$ cat src/rtl/pc_pkg.sv
// Shared op codes for the program-counter / return-address-stack unit.
package pc_pkg;

    localparam int PC_OP_W = 3;

    localparam logic [PC_OP_W-1:0] PC_OP_HOLD   = 3'b000;
    localparam logic [PC_OP_W-1:0] PC_OP_INC    = 3'b001;
    localparam logic [PC_OP_W-1:0] PC_OP_LOAD   = 3'b010;
    localparam logic [PC_OP_W-1:0] PC_OP_BRANCH = 3'b011;
    localparam logic [PC_OP_W-1:0] PC_OP_CALL   = 3'b100;
    localparam logic [PC_OP_W-1:0] PC_OP_RET    = 3'b101;

endpackage

$ cat src/rtl/pc_stack_unit_ras_lifo.sv
// Return-address LIFO: un-reset storage array plus a reset SP counter.
// top_data always shows the newest entry (mem[sp-1]); it is meaningless while empty.
module ras_lifo #(
    parameter int DATA_W = 8,
    parameter int DEPTH  = 4
) (
    input  logic                       clk,
    input  logic                       rst_n,
    input  logic                       clr,
    input  logic                       push,
    input  logic                       pop,
    input  logic [DATA_W-1:0]          push_data,
    output logic [DATA_W-1:0]          top_data,
    output logic [$clog2(DEPTH):0]     sp,
    output logic                       full,
    output logic                       empty
);

    localparam int IDX_W = $clog2(DEPTH);
    localparam int SP_W  = IDX_W + 1;

    logic [DATA_W-1:0] mem [DEPTH];
    logic [SP_W-1:0]   sp_q;
    logic [SP_W-1:0]   sp_m1;

    assign sp_m1    = sp_q - SP_W'(1);
    assign sp       = sp_q;
    assign full     = (sp_q == SP_W'(DEPTH));
    assign empty    = (sp_q == '0);
    assign top_data = mem[sp_m1[IDX_W-1:0]];

    // Overflowing pushes and underflowing pops are dropped here as a second guard.
    always_ff @(posedge clk or negedge rst_n) begin
        if (!rst_n) begin
            sp_q <= '0;
        end else if (clr) begin
            sp_q <= '0;
        end else if (push && !full) begin
            sp_q <= sp_q + SP_W'(1);
        end else if (pop && !empty) begin
            sp_q <= sp_m1;
        end
    end

    always_ff @(posedge clk) begin
        if (!clr && push && !full) begin
            mem[sp_q[IDX_W-1:0]] <= push_data;
        end
    end

endmodule

$ cat src/rtl/pc_stack_unit.sv
// Fetch-stage program counter with relative branch, call/return through a RAS,
// and a sticky stack-fault flag.
module pc_stack_unit
    import pc_pkg::*;
#(
    parameter int              PC_W      = 8,
    parameter int              RAS_DEPTH = 4,
    parameter logic [PC_W-1:0] RESET_VEC = '0
) (
    input  logic                         clk,
    input  logic                         rst_n,
    input  logic                         pc_clr,
    input  logic                         pc_en,
    input  logic [PC_OP_W-1:0]           pc_op,
    input  logic [PC_W-1:0]              pc_target,
    input  logic [PC_W-1:0]              pc_offset,
    output logic [PC_W-1:0]              pc,
    output logic [$clog2(RAS_DEPTH):0]   sp,
    output logic                         stk_full,
    output logic                         stk_empty,
    output logic                         stk_err
);

    // pc_en qualifies pc_op like a valid: the op executes on the edge where
    // pc_en=1; the unit is always ready, there is no back-pressure.

    logic [PC_W-1:0] pc_q;
    logic [PC_W-1:0] pc_next;
    logic [PC_W-1:0] pc_plus1;
    logic [PC_W-1:0] ras_top;
    logic            push;
    logic            pop;
    logic            fault;
    logic            err_q;

    assign pc       = pc_q;
    assign stk_err  = err_q;
    assign pc_plus1 = pc_q + PC_W'(1);

    ras_lifo #(
        .DATA_W (PC_W),
        .DEPTH  (RAS_DEPTH)
    ) u_ras (
        .clk       (clk),
        .rst_n     (rst_n),
        .clr       (pc_clr),
        .push      (push),
        .pop       (pop),
        .push_data (pc_plus1),
        .top_data  (ras_top),
        .sp        (sp),
        .full      (stk_full),
        .empty     (stk_empty)
    );

    always_comb begin
        pc_next = pc_q;
        push    = 1'b0;
        pop     = 1'b0;
        fault   = 1'b0;
        if (pc_en && !pc_clr) begin
            case (pc_op)
                PC_OP_INC:    pc_next = pc_plus1;
                PC_OP_LOAD:   pc_next = pc_target;
                PC_OP_BRANCH: pc_next = pc_q + pc_offset;
                PC_OP_CALL: begin
                    if (stk_full) begin
                        fault = 1'b1;
                    end else begin
                        push    = 1'b1;
                        pc_next = pc_target;
                    end
                end
                PC_OP_RET: begin
                    if (stk_empty) begin
                        fault = 1'b1;
                    end else begin
                        pop     = 1'b1;
                        pc_next = ras_top;
                    end
                end
                default: pc_next = pc_q;
            endcase
        end
    end

    always_ff @(posedge clk or negedge rst_n) begin
        if (!rst_n) begin
            pc_q  <= RESET_VEC;
            err_q <= 1'b0;
        end else if (pc_clr) begin
            pc_q  <= RESET_VEC;
            err_q <= 1'b0;
        end else begin
            pc_q <= pc_next;
            if (fault) begin
                err_q <= 1'b1;
            end
        end
    end

endmodule

$ cat config.mk
export PLATFORM = asap7
export DESIGN_NAME = pc_stack_unit
export DESIGN_NICKNAME = d
export VERILOG_FILES = /design/src/rtl/pc_pkg.sv /design/src/rtl/pc_stack_unit_ras_lifo.sv /design/src/rtl/pc_stack_unit.sv
export SDC_FILE = /design/constraint.sdc
export NUM_CORES = 1
export LEC_CHECK = 0
export ABC_AREA = 1
export BUFFER_PORTS_ARGS = -buffer_cell BUFx2_ASAP7_75t_R
export CAP_MARGIN = 10
export CORE_UTILIZATION = 40
export CORNER = BC
export CTS_BUF_LIST = BUFx4_ASAP7_75t_R BUFx8_ASAP7_75t_R
export DETAILED_ROUTE_END_ITERATION = 7
export GPL_TIMING_DRIVEN = 0
export HOLD_SLACK_MARGIN = 8.0
export PLACE_DENSITY = 0.66
export SLEW_MARGIN = 20
export SYNTH_ARGS = -nofsm -noshare
export SYNTH_HDL_FRONTEND = slang
export SYNTH_SLANG_ARGS = --single-unit
export TNS_END_PERCENT = 10
$ cat constraint.sdc
# times in ps, capacitances in fF
create_clock -name clk -period 544 [get_ports clk]
set_input_delay 54.4 -clock clk [delete_from_list [all_inputs] [get_ports clk]]
set_output_delay 54.4 -clock clk [all_outputs]
set_load 3 [all_outputs]
==> PnR_summary.wiki, run 1 <==
{| class="wikitable"
! Metric !! Value
|-
| Die Y-Extent || 12.7 um
|-
| RSZ-0062 raised after global routing || false
|-
| Portion of the clock cycle consumed by the worst path in the final layout || 39.1%
|-
| Starting density of the core || 41.0%
|-
| Post-route ant nets || 0
|-
| Crit path required time || 490 ps
|-
| Number of rows created at floorplan || 39
|-
| Crit path capture type || primary output
|-
| First-pass GRT wire length || 1470 um
|-
| Share of synthesized registers carrying an async set or reset || 27.3%
|-
| WL/cell || 1.76 um
|-
| Post-CTS repair timing setup buffer count || 0
|-
| Overall routed net length || 907 um
|-
| Max-slew violations || 0
|-
| Final instance area || 52.5 um^2
|-
| Final critical delay including setup and external delays || 213 ps
|-
| Register bit total from synthesis || 44
|-
| Synth unique cells || 38
|-
| Routability congestion estimate from global placement || 0.540
|-
| Number of nets in the layout || 460
|-
| Biggest area contributors in the synthesized netlist || DFFHQNx1_ASAP7_75t_R, DFFASRHQNx1_ASAP7_75t_R, NOR2x1_ASAP7_75t_R
|-
| Biggest cell delay along the critical path || 44 ps
|-
| Mapped cell area || 46.2 um^2
|-
| FF-to-FF End || pc[4]$_DFFE_PN0P_
|-
| Clk sinks || 44
|-
| Power per cell area || 7070 mW/mm^2
|-
| Top achievable clock speed || 4700 MHz
|-
| Startpoint-to-endpoint class of the critical path || flip-flop to primary output
|-
| Count of final setup violators || 0
|-
| Classification of the worst-slack hold path || primary input to async pin
|-
| Via Count || 3253
|-
| Top-Level Pins || 37
|-
| Part of the Yosys area used for sequential elements || 30.0%
|-
| Crit-path cells || BUFx6f -> AND3x1 -> BUFx6f -> BUFx2
|-
| Count of fill cells added during filler insertion || 605
|-
| Sum of buffers and inverters on the critical path || 3
|-
| Depth of the worst register-to-register path || 8
|-
| Average vias per placed instance || 6.32
|-
| CP arrival || 158 ps
|-
| Final hold viol count || 0
|-
| Run status || complete, no violations
|-
| # Max-Cap Violations || 0
|-
| Hold buffers post-CTS || 0
|-
| Total area of multi-input combinational cells || 27.3 um^2
|-
| Via count of the first global-routing pass || 3100
|-
| FF+latch area || 13.9 um^2
|-
| Area of the die || 162 um^2
|-
| Startpoint type of the worst setup path || flip-flop
|-
| Area fraction of the dominant cell type after synthesis || 20.2%
|-
| Width of the die || 12.7 um
|-
| Hold slack final || 11.3 ps
|-
| Peak ir drop on the vdd network || 2.02 mV
|-
| M3 layer wire length in the routed design || 430 um
|-
| Max stage delay cell, worst path || DFFASRHQNx1_ASAP7_75t_R
|-
| Detailed Route Iter0 Violations || 71
|-
| Syn_area_per_cell || 0.121 um^2
|-
| Pin count of the biggest net entering global routing || 14
|-
| Worst-Skew Late Latency || 43 ps
|-
| Post-route M2 wirelength || 401 um
|-
| Setup total negative slack || 0 ps
|-
| Total length of routed M4 wires || 55 um
|-
| Number of buffers added on ports || 36
|-
| Worst R2R Setup Slack || 334 ps
|-
| Count of warnings emitted by yosys || 1
|-
| Worst relative slew slack || 83.0%
|-
| Launch instance of the worst register-to-register path || pc[1]$_DFFE_PN0P_
|-
| Residual DRC || 0
|-
| Clock root buffer || BUFx4_ASAP7_75t_R
|-
| First-pass detailed-route iteration total || 2
|-
| Transition at the pin with the smallest max-transition slack || 54.4 ps
|-
| Share of layout cells above drive strength 1 || 29.3%
|-
| Clock transition time at the flip-flop clock pins of the worst setup and hold paths || 19 ps
|-
| Leakage Power || 0.0320 uW
|-
| Worst-case clock skew || 2.63 ps
|-
| Primary flip-flop cell chosen by synthesis mapping || DFFHQNx1_ASAP7_75t_R
|-
| Diodes inserted || 0
|-
| Cells after Synth || 382
|-
| Aggregate global routing overflow || 0
|-
| DPL Wire Length || 719 um
|-
| Area growth syn-to-layout || 13.7%
|-
| Buffer levels on the longest clock path || 2
|-
| CTS buffer count || 5
|-
| Area of placed instances || 51.6 um^2
|-
| Cell family with most CP delay || buffers and inverters
|-
| Most common cell type on the critical path || BUFx6f_ASAP7_75t_R
|-
| CTS tree || done
|-
| Worst-path fanout max || 7
|-
| Synth area leader || DFFHQNx1_ASAP7_75t_R
|-
| Post-cts sizing count || 0
|-
| Total routing usage reported by global routing || 6.96%
|-
| CTS H-tree lvls || 2
|-
| Core Region || 113 um^2
|}
==> synthesized netlist by cell type (2+ instances only) <==
cell type	number
OAI22x1_ASAP7_75t_R	2
NOR2x1_ASAP7_75t_R	47
OAI21x1_ASAP7_75t_R	22
DFFHQNx1_ASAP7_75t_R	32
NAND2x1_ASAP7_75t_R	38
BUFx2_ASAP7_75t_R	3
AOI22x1_ASAP7_75t_R	5
INVx2_ASAP7_75t_R	13
DFFASRHQNx1_ASAP7_75t_R	12
AND3x1_ASAP7_75t_R	14
OA21x2_ASAP7_75t_R	3
OR2x2_ASAP7_75t_R	2
AND2x2_ASAP7_75t_R	7
INVx1_ASAP7_75t_R	48
BUFx6f_ASAP7_75t_R	4
NAND2x2_ASAP7_75t_R	6
BUFx3_ASAP7_75t_R	7
AO21x1_ASAP7_75t_R	40
NOR2x2_ASAP7_75t_R	8
AO22x1_ASAP7_75t_R	15
XNOR2x2_ASAP7_75t_R	6
BUFx4f_ASAP7_75t_R	2
AOI21x1_ASAP7_75t_R	13
INVx3_ASAP7_75t_R	6
XOR2x2_ASAP7_75t_R	11
NAND3x1_ASAP7_75t_R	4
==> cell type report <==
type,instances,area share (%)
Buffer,16,3.14
Inverter,68,6.44
Clock buffer,7,1.64
Timing Repair Buffer,36,5.00
Multi-Input combinational cell,253,51.9
Tap cell,78,4.33
Sequential cell,44,26.4
Clock inverter,1,0.139
Tie cell,12,0.999
==> cells by family (layout without fill, tap and decap cells) <==
family | count (synthesis) | after routing | synth area share, %
other | 1 | 12 | 0.0947
XOR/XNOR | 17 | 17 | 5.90
AND/OR/NAND/NOR | 132 | 132 | 28.2
adder cells (fa/ha/maj) | 1 | 1 | 0.442
AO/OA/AOI/OAI | 103 | 103 | 24.5
flip-flops | 44 | 44 | 30.0
buffers and inverters | 84 | 128 | 10.9
==> flip-flops by register name, indices dropped and copies added (netlist names) <==
| signal | cells |
|---|---|
| pc | 8 |
| stk_err | 1 |
| u_ras.mem | 32 |
| u_ras.sp | 3 |
==> worst max-delay path by stage <==
stage / from / slack [ps] / endpoint / cells past startpoint
4_1_cts: u_ras.sp[1]$_DFFE_PN0P_ / 331 / stk_empty / 4
5_1_grt: u_ras.sp[1]$_DFFE_PN0P_ / 325 / stk_empty / 4
2_1_floorplan: pc[1]$_DFFE_PN0P_ / 339 / pc[4]$_DFFE_PN0P_ / 8
3_5_place_dp: pc_offset[0] / 320 / pc[4]$_DFFE_PN0P_ / 9
3_3_place_gp: pc_offset[0] / 322 / pc[4]$_DFFE_PN0P_ / 9
6_report: u_ras.sp[1]$_DFFE_PN0P_ / 331 / stk_empty / 4
==> metrics by stage <==
step | cells | util [%] | setup WS, ps | total power, uW
after floorplan | 393 | - | 339 | 272
after global placement | 507 | 45.8 | 322 | 294
after detailed placement | 507 | 45.8 | 320 | 295
after CTS | 515 | 46.6 | 331 | 373
after global routing | 515 | 46.6 | 325 | 383
final | 515 | 46.6 | 331 | 371
==> worst reg2reg max path: cells and delay by family, from the launching register on <==
family | cells | stage delay [ps]
AOI/OAI and AO/OA | 3 | 41
DFF | 1 | 43
adders and majority gates | 1 | 27
xor gates and xnor gates | 1 | 25
and+or+nand+nor | 1 | 25
buffers and inverters | 2 | 36
==> report_power, final <==
part / internal, uW / switching [uW]
sequential: 142 / 11.3
clock: 39.6 / 41.5
combinational: 60.5 / 76.3
total: 242 / 129
==> metal layers <==
| metal | track usage (%) | vias up | share of wire (%) |
|---|---|---|---|
| M3 | 13.5 | 130 | 47 |
| M1 | - | 1304 | - |
| M6 | 0 | 0 | 0 |
| M5 | 1.66 | 0 | 2.2 |
| M7 | 0 | - | 0 |
| M2 | 17.3 | 1791 | 44 |
| M4 | 1.63 | 28 | 6.1 |
==> cells in the final DEF, fill, tap and decap left out, types with 2 or more instances in the layout <==
cell type	n
INVx1_ASAP7_75t_R	48
NOR2x1_ASAP7_75t_R	47
AO21x1_ASAP7_75t_R	40
BUFx2_ASAP7_75t_R	39
NAND2x1_ASAP7_75t_R	38
DFFHQNx1_ASAP7_75t_R	32
OAI21x1_ASAP7_75t_R	22
AO22x1_ASAP7_75t_R	15
AND3x1_ASAP7_75t_R	14
INVx2_ASAP7_75t_R	13
AOI21x1_ASAP7_75t_R	13
DFFASRHQNx1_ASAP7_75t_R	12
TIEHIx1_ASAP7_75t_R	12
XOR2x2_ASAP7_75t_R	11
NOR2x2_ASAP7_75t_R	8
BUFx3_ASAP7_75t_R	7
INVx3_ASAP7_75t_R	7
AND2x2_ASAP7_75t_R	7
NAND2x2_ASAP7_75t_R	6
XNOR2x2_ASAP7_75t_R	6
AOI22x1_ASAP7_75t_R	5
BUFx4_ASAP7_75t_R	5
BUFx6f_ASAP7_75t_R	4
NAND3x1_ASAP7_75t_R	4
OA21x2_ASAP7_75t_R	3
BUFx4f_ASAP7_75t_R	2
OAI22x1_ASAP7_75t_R	2
OR2x2_ASAP7_75t_R	2
BUFx8_ASAP7_75t_R	2
Power figures use the tool's default switching activity.
==> run 2, diff against run 1 <==
--- a/config.mk
+++ b/config.mk
@@ -5,7 +5,7 @@
 export SDC_FILE = /design/constraint.sdc
 export NUM_CORES = 1
 export LEC_CHECK = 0
-export ABC_AREA = 1
+export ABC_AREA = 0
 export BUFFER_PORTS_ARGS = -buffer_cell BUFx2_ASAP7_75t_R
 export CAP_MARGIN = 10
 export CORE_UTILIZATION = 40
@@ -14,7 +14,7 @@
 export DETAILED_ROUTE_END_ITERATION = 7
 export GPL_TIMING_DRIVEN = 0
 export HOLD_SLACK_MARGIN = 8.0
-export PLACE_DENSITY = 0.66
+export PLACE_DENSITY = 0.68
 export SLEW_MARGIN = 20
 export SYNTH_ARGS = -nofsm -noshare
 export SYNTH_HDL_FRONTEND = slang
==> constraint.sdc (replaced) <==
# times in ps, capacitances in fF
create_clock -name clk -period 190 [get_ports clk]
set_input_delay 19 -clock clk [delete_from_list [all_inputs] [get_ports clk]]
set_output_delay 19 -clock clk [all_outputs]
set_load 3 [all_outputs]
==> PnR_summary.wiki, run 2 <==
{| class="wikitable"
! Metric !! Value
|-
| Run status || finished with violations
|-
| Violated checks || negative setup slack
|-
| Commonest cells after routing, fill and taps aside || BUFx2_ASAP7_75t_R, AO21x1_ASAP7_75t_R, INVx1_ASAP7_75t_R, NAND2x1_ASAP7_75t_R, DFFHQNx1_ASAP7_75t_R
|-
| Most frequently used cell type in the post-synthesis netlist || INVx1_ASAP7_75t_R
|-
| Cell family with most CP delay || adder cells
|-
| Number of nets in the layout || 446
|-
| Clock root buffer || BUFx4_ASAP7_75t_R
|-
| PnR worst setup slack || -36.1 ps
|-
| Clock transition time at the flip-flop clock pins of the worst setup and hold paths || 20 ps
|-
| Aggregate global routing overflow || 0
|-
| Crit path capture type || flip-flop
|-
| Part of the Yosys area used for sequential elements || 32.3%
|-
| Transition at the pin with the smallest max-transition slack || 46.8 ps
|-
| Count of final setup violators || 14
|-
| Biggest cell delay along the critical path || 48 ps
|-
| Most frequent standard cell in the layout excluding fill and tap cells || BUFx2_ASAP7_75t_R
|-
| Die Y-Extent || 12.4 um
|-
| Area of the die || 153 um^2
|-
| CTS H-tree lvls || 2
|-
| Depth of the worst register-to-register path || 10
|-
| Number of rows created at floorplan || 38
|-
| Mapped cell area || 43.0 um^2
|-
| Synth unique cells || 40
|-
| Residual DRC || 0
|-
| RSZ-0062 raised after global routing || true
|-
| CP arrival || 257 ps
|-
| Detailed Route Iter0 Violations || 73
|-
| Top cells by instance count after synthesis || INVx1_ASAP7_75t_R, AO21x1_ASAP7_75t_R, NAND2x1_ASAP7_75t_R, DFFHQNx1_ASAP7_75t_R, OA21x2_ASAP7_75t_R
|-
| Worst relative slew slack || 85.4%
|-
| Average vias per placed instance || 6.69
|-
| Top-Level Pins || 37
|-
| Starting density of the core || 40.6%
|-
| Biggest area contributors in the synthesized netlist || DFFHQNx1_ASAP7_75t_R, DFFASRHQNx1_ASAP7_75t_R, AO21x1_ASAP7_75t_R
|-
| Cells after Synth || 345
|-
| Worst-Skew Late Latency || 43 ps
|-
| # Max-Cap Violations || 0
|-
| Peak ir drop on the vdd network || 5.67 mV
|-
| DPL Wire Length || 701 um
|-
| Crit-path cells || BUFx6f -> INVx5 -> AND2x4 -> FAx1 -> INVx1 -> MAJx2 -> MAJx2 -> XOR2x2 -> AO21x1 -> AO32x1
|-
| M3 layer wire length in the routed design || 485 um
|-
| WL/cell || 1.91 um
|-
| Buffer levels on the longest clock path || 2
|-
| Worst-case clock skew || 2.82 ps
|-
| Top achievable clock speed || 4420 MHz
|-
| Clk sinks || 44
|-
| Width of the die || 12.4 um
|-
| Register bit total from synthesis || 44
|-
| Primary flip-flop cell chosen by synthesis mapping || DFFHQNx1_ASAP7_75t_R
|-
| Area fraction of the dominant cell type after synthesis || 21.7%
|-
| Flip-flop count of the largest register after layout || 32
|-
| Startpoint type of the worst setup path || flip-flop
|-
| Syn_area_per_cell || 0.125 um^2
|-
| Total routing usage reported by global routing || 7.75%
|-
| Post-route ant nets || 0
|-
| Classification of the worst-slack hold path || primary input to async pin
|-
| Synth area leader || DFFHQNx1_ASAP7_75t_R
|-
| CP Depth || 10
|-
| Overall routed net length || 955 um
|-
| Portion of the clock cycle consumed by the worst path in the final layout || 119%
|-
| Routability congestion estimate from global placement || 0.538
|-
| Count of warnings emitted by yosys || 1
|-
| Share of layout cells above drive strength 1 || 45.4%
|-
| Post-route M2 wirelength || 373 um
|-
| Sum of buffers and inverters on the critical path || 3
|-
| Worst-path fanout max || 4
|-
| Area growth syn-to-layout || 22.0%
|-
| Core Region || 106 um^2
|-
| Final hold viol count || 0
|-
| Post-Place Worst Slack || -45.7 ps
|-
| Most common cell type on the critical path || MAJx2_ASAP7_75t_R
|-
| Diodes inserted || 0
|-
| Share of synthesized registers carrying an async set or reset || 27.3%
|-
| Power per cell area || 19200 mW/mm^2
|-
| CTS buffer count || 5
|-
| First-pass detailed-route iteration total || 4
|-
| Final critical delay including setup and external delays || 226 ps
|-
| Pin count of the biggest net entering global routing || 14
|-
| Hold slack final || 10.0 ps
|-
| Via Count || 3338
|-
| Via count of the first global-routing pass || 3116
|-
| Leakage Power || 0.0359 uW
|-
| First-pass GRT wire length || 1500 um
|-
| Startpoint-to-endpoint class of the critical path || flip-flop to flip-flop
|-
| Number of buffers added on ports || 36
|-
| Crit path required time || 221 ps
|-
| CTS tree || done
|-
| Total length of routed M4 wires || 69 um
|-
| Max stage delay cell, worst path || DFFASRHQNx1_ASAP7_75t_R
|-
| Max-slew violations || 0
|}
run 2: changes by cell type in the layout (fill, tap and decap cells not counted), sizes merged, moves of 6 or more:
| cell | previous run | this run |
|---|---|---|
| BUF | 59 | 86 |
| XOR2 | 11 | 5 |
| AO22 | 16 | 7 |
| OA21 | 3 | 29 |
| NAND2 | 44 | 34 |
| OAI21 | 22 | 6 |
| INV | 69 | 39 |
| AO21 | 41 | 34 |
| AOI21 | 13 | 2 |
| XNOR2 | 6 | 13 |
| OA211 | 0 | 19 |
| NOR2 | 55 | 13 |
| OR3 | 1 | 13 |
run 2: logic make-up (layout without fill, tap and decap cells):
family | after synthesis | in the layout | synth area share (%)
AOI/OAI and AO/OA | 111 | 111 | 28.5
xor gates and xnor gates | 18 | 18 | 6.79
adders and majority gates | 5 | 5 | 1.70
buffers and inverters | 58 | 125 | 8.01
DFF | 44 | 44 | 32.3
other | 1 | 12 | 0.102
and+or+nand+nor | 108 | 108 | 22.6
run 2: power by group:
| group | leakage (uW) | total [uW] | switching, uW | internal [uW] |
|---|---|---|---|---|
| Sequential | 0.00579 | 421 | 35.9 | 385 |
| Clock | 0.000631 | 214 | 122 | 92.6 |
| Combinational | 0.0295 | 373 | 166 | 207 |
run 2: area by class of cell:
cell class                      count  area, um^2
Clock buffer                        6       0.685
Sequential cell                    44        13.9
Multi-Input combinational cell    242        25.9
Inverter                           37        1.76
Buffer                             21        2.71
Tap cell                           76        2.22
Tie cell                           12       0.525
Fill cell                         577        53.4
Timing Repair Buffer               59        4.64
Clock inverter                      2       0.146
run 2: worst min-delay path, stage by stage:
cell               delay, ps
BUFx2_ASAP7_75t_R         10
BUFx2_ASAP7_75t_R         11
BUFx2_ASAP7_75t_R         11
BUFx2_ASAP7_75t_R         25
run 2: path summary, 6_finish.rpt:
path                                      startpoint                         to  slack [ps]
max                                pc[0]$_DFFE_PN0P_          pc[4]$_DFFE_PN0P_         -36
min                                            rst_n    u_ras.sp[1]$_DFFE_PN0P_          10
max reg2reg                        pc[0]$_DFFE_PN0P_          pc[4]$_DFFE_PN0P_         -36
min reg2reg                u_ras.mem[1][5]$_DFFE_PP_  u_ras.mem[1][5]$_DFFE_PP_          45
max in group asynchronous                      rst_n          pc[4]$_DFFE_PN0P_         167
min in group clk                               pc_en          pc[7]$_DFFE_PN0P_          11
run 2: stage by stage:
step	cells	util, %	cell area [um^2]	TNS [ps]	power [uW]
floorplan	356	-	43.7	-338	712
global placement	468	45.8	48.5	-883	766
detailed placement	468	45.8	48.5	-933	768
CTS	498	49.2	52.0	-217	1010
global route	499	49.5	52.4	-310	1040
finish	499	49.5	52.4	-218	1010
run 2: per-layer routing:
| metal | vias up | track usage [%] | part of all wire [%] |
|---|---|---|---|
| M7 | - | 0 | 0 |
| M6 | 0 | 0 | 0 |
| M5 | 0 | 2.04 | 2.8 |
| M4 | 34 | 1.58 | 7.2 |
| M3 | 153 | 16.6 | 51 |
| M2 | 1819 | 17.4 | 39 |
| M1 | 1332 | - | - |
run 2: what timing repair did:
action	4_1_cts	5_1_grt
hold endpoints to repair	14	0
gates resized for setup	26	12
hold buffers	6	0
pin swaps	10	8
setup endpoints to repair	39	30
gates cloned	2	0
setup buffers	14	1
==> run 3, diff against run 2 <==
--- a/config.mk
+++ b/config.mk
@@ -8,6 +8,7 @@
 export ABC_AREA = 0
 export BUFFER_PORTS_ARGS = -buffer_cell BUFx2_ASAP7_75t_R
 export CAP_MARGIN = 10
+export CORE_ASPECT_RATIO = 1.2
 export CORE_UTILIZATION = 40
 export CORNER = BC
 export CTS_BUF_LIST = BUFx4_ASAP7_75t_R BUFx8_ASAP7_75t_R
@@ -18,5 +19,7 @@
 export SLEW_MARGIN = 20
 export SYNTH_ARGS = -nofsm -noshare
 export SYNTH_HDL_FRONTEND = slang
+export SYNTH_HIERARCHICAL = 1
+export SYNTH_MINIMUM_KEEP_SIZE = 0
 export SYNTH_SLANG_ARGS = --single-unit
 export TNS_END_PERCENT = 10
==> PnR_summary.wiki, run 3 <==
{| class="wikitable"
! Metric !! Value
|-
| Power per cell area || 13900 mW/mm^2
|-
| Register bit total from synthesis || 44
|-
| FF+latch area || 13.9 um^2
|-
| Buffer levels on the longest clock path || 2
|-
| Pwr Total || 768 uW
|-
| Routability congestion estimate from global placement || 0.553
|-
| Via count of the first global-routing pass || 3480
|-
| Pin count of the biggest net entering global routing || 14
|-
| Syn_area_per_cell || 0.120 um^2
|-
| Top cells by instance count after synthesis || INVx1_ASAP7_75t_R, AO21x1_ASAP7_75t_R, DFFHQNx1_ASAP7_75t_R, AND5x1_ASAP7_75t_R
|-
| Part of the Yosys area used for sequential elements || 30.9%
|-
| Leakage Power || 0.0396 uW
|-
| Total routing usage reported by global routing || 8.05%
|-
| Final instance area || 55.4 um^2
|-
| # Max-Cap Violations || 0
|-
| Count of warnings emitted by yosys || 33
|-
| Cells after Synth || 373
|-
| First-pass detailed-route iteration total || 4
|-
| Worst-Skew Late Latency || 43 ps
|-
| Biggest area contributors in the synthesized netlist || DFFHQNx1_ASAP7_75t_R, DFFASRHQNx1_ASAP7_75t_R, AO21x1_ASAP7_75t_R
|-
| Post-route ant nets || 0
|-
| Number of nets in the layout || 477
|-
| Worst-path fanout max || 8
|-
| Die Y-Extent || 13.6 um
|-
| Clk sinks || 44
|-
| Area of the die || 159 um^2
|-
| Overall routed net length || 1060 um
|-
| Crit path required time || 232 ps
|-
| Via Count || 3758
|-
| Crit path capture type || flip-flop
|-
| Area growth syn-to-layout || 23.5%
|-
| Top achievable clock speed || 4360 MHz
|-
| Startpoint-to-endpoint class of the critical path || flip-flop to flip-flop
|-
| Total area of multi-input combinational cells || 26.5 um^2
|-
| PnR worst setup slack || -39.1 ps
|-
| Net switching share of the total power || 29.4%
|-
| Worst-case clock skew || 2.97 ps
|-
| Portion of the clock cycle consumed by the worst path in the final layout || 121%
|-
| Area of placed instances || 50.8 um^2
|-
| Top-Level Pins || 37
|-
| Synth area leader || DFFHQNx1_ASAP7_75t_R
|-
| Diodes inserted || 0
|-
| Average vias per placed instance || 6.99
|-
| Share of power burned in combinational logic || 26.3%
|-
| Post-Place Worst Slack || -53.3 ps
|-
| Number of buffers added on ports || 35
|-
| Share of total power in sequential cells || 43.6%
|-
| Residual DRC || 0
|-
| Hold slack final || 12.1 ps
|-
| Core Region || 109 um^2
|-
| Aggregate global routing overflow || 0
|-
| Final critical delay including setup and external delays || 229 ps
|-
| CTS H-tree lvls || 2
|-
| Most frequently used cell type in the post-synthesis netlist || INVx1_ASAP7_75t_R
|-
| Mapped cell area || 44.9 um^2
|-
| Width of the die || 11.7 um
|-
| Run status || finished with violations
|-
| Setup total negative slack || -1259 ps
|-
| Starting density of the core || 41.2%
|-
| Share of layout cells above drive strength 1 || 41.6%
|-
| Flip-flop count of the largest register after layout || 32
|-
| Share of synthesized registers carrying an async set or reset || 27.3%
|-
| Clock transition time at the flip-flop clock pins of the worst setup and hold paths || 21 ps
|-
| Most frequent standard cell in the layout excluding fill and tap cells || INVx1_ASAP7_75t_R
|-
| Peak ir drop on the vdd network || 6.54 mV
|-
| Count of fill cells added during filler insertion || 628
|-
| Launch instance of the worst register-to-register path || u_ras/sp[0]$_DFFE_PN0P_
|-
| Worst relative slew slack || 84.5%
|-
| FF-to-FF End || u_ras/mem[0][4]$_DFFE_PP_
|-
| Area fraction of the dominant cell type after synthesis || 20.8%
|-
| Synth unique cells || 39
|-
| Startpoint of the worst setup timing path || u_ras/sp[0]$_DFFE_PN0P_
|-
| Depth of the worst register-to-register path || 9
|-
| Transition at the pin with the smallest max-transition slack || 49.7 ps
|-
| Commonest cells after routing, fill and taps aside || INVx1_ASAP7_75t_R, BUFx2_ASAP7_75t_R, AO21x1_ASAP7_75t_R
|-
| Worst R2R Setup Slack || -39 ps
|-
| Detailed Route Iter0 Violations || 68
|-
| CP arrival || 271 ps
|-
| Switch Pwr || 226 uW
|-
| Int Pwr || 542 uW
|-
| Clock root buffer || BUFx4_ASAP7_75t_R
|-
| First-pass GRT wire length || 1660 um
|-
| Share of power burned in the clock network || 30.1%
|-
| WL/cell || 1.97 um
|-
| Final hold viol count || 0
|-
| Primary flip-flop cell chosen by synthesis mapping || DFFHQNx1_ASAP7_75t_R
|-
| Violated checks || negative setup slack
|-
| Capture point of the worst path || u_ras/mem[0][4]$_DFFE_PP_
|-
| Classification of the worst-slack hold path || primary input to async pin
|-
| Number of rows created at floorplan || 42
|-
| Count of final setup violators || 43
|-
| CTS buffer count || 5
|-
| Startpoint type of the worst setup path || flip-flop
|-
| RSZ-0062 raised after global routing || true
|-
| CTS tree || done
|-
| DPL Wire Length || 790 um
|-
| Max-slew violations || 0
|}
[run 3: cell count changes after synthesis, moves of 12 or more]
cell	before	now
AND5x1_ASAP7_75t_R	0	18
AND3x1_ASAP7_75t_R	17	5
AO21x2_ASAP7_75t_R	0	17
NAND2x1_ASAP7_75t_R	34	17
OA21x2_ASAP7_75t_R	29	10
INVx1_ASAP7_75t_R	36	59
[run 3: cells by family after synthesis]
group / share of synthesized area (%)
simple gates: 24.5
compound gates: 26.2
buf+inv: 11.0
flops: 30.9
xor+xnor: 5.78
fa+ha+maj: 1.33
other cells: 0.195
[run 3: area by class of cell]
type / count / area share, %
inverters: 60 / 4.89
repair buffers: 63 / 10.0
well taps: 84 / 4.42
flip-flops and latches: 44 / 25.1
plain buffers: 24 / 5.24
clock buffers: 7 / 1.55
multi-input cells: 243 / 47.8
tie cells: 12 / 0.947
clock inverters: 1 / 0.132
[run 3: worst min-delay path by stage]
stage | to | slack [ps]
4_1_cts | pc[0]$_DFFE_PN0P_ | 12
3_5_place_dp | pc[5]$_DFFE_PN0P_ | 23
3_3_place_gp | pc[5]$_DFFE_PN0P_ | 23
2_1_floorplan | pc[0]$_DFFE_PN0P_ | 2
5_1_grt | pc[3]$_DFFE_PN0P_ | 13
6_report | pc[3]$_DFFE_PN0P_ | 12
[run 3: critical path: stages (launching register included)]
cell and delay [ps]:
DFFASRHQNx1_ASAP7_75t_R 48, BUFx6f_ASAP7_75t_R 21, NAND2x2_ASAP7_75t_R 12, NOR2x2_ASAP7_75t_R 9, NOR2x1_ASAP7_75t_R 11, AND4x2_ASAP7_75t_R 34, INVx2_ASAP7_75t_R 12, BUFx6f_ASAP7_75t_R 15
OR4x2_ASAP7_75t_R 40, AO21x2_ASAP7_75t_R 23
[run 3: timing repair]
| action | in CTS | in global routing |
|---|---|---|
| setup endpoints to repair | 43 | 45 |
| setup buffers | 14 | 7 |
| resized for setup | 23 | 10 |
| cloned | 0 | 2 |
| pin swaps | 6 | 17 |
| hold buffers | 5 | 0 |
| endpoints found under the hold margin | 17 | 0 |
[run 3: layer usage]
layer	global-route usage (%)	part of all wire, %	vias to the layer above	wire length, um
M1	-	-	1474	-
M5	1.27	1.4	0	15
M4	1.37	6.6	18	70
M3	18.3	54	208	568
M6	0	0	0	0
M2	17.5	38	2058	404
M7	0	0	-	0
[run 3: power by group through the flow]
stage          sequential (uW)  combinational, uW  clock [uW]
3_5_place_dp               349                180           0
3_3_place_gp               349                179           0
2_1_floorplan              348                144           0
5_1_grt                    335                211         242
6_report                   335                202         231
4_1_cts                    335                196         235
[run 3: through the flow]
step / util [%] / instances
after floorplan: - / 383
after global placement: 46.6 / 502
after detailed placement: 46.6 / 502
after CTS: 49.7 / 529
after global routing: 50.8 / 538
final: 50.8 / 538
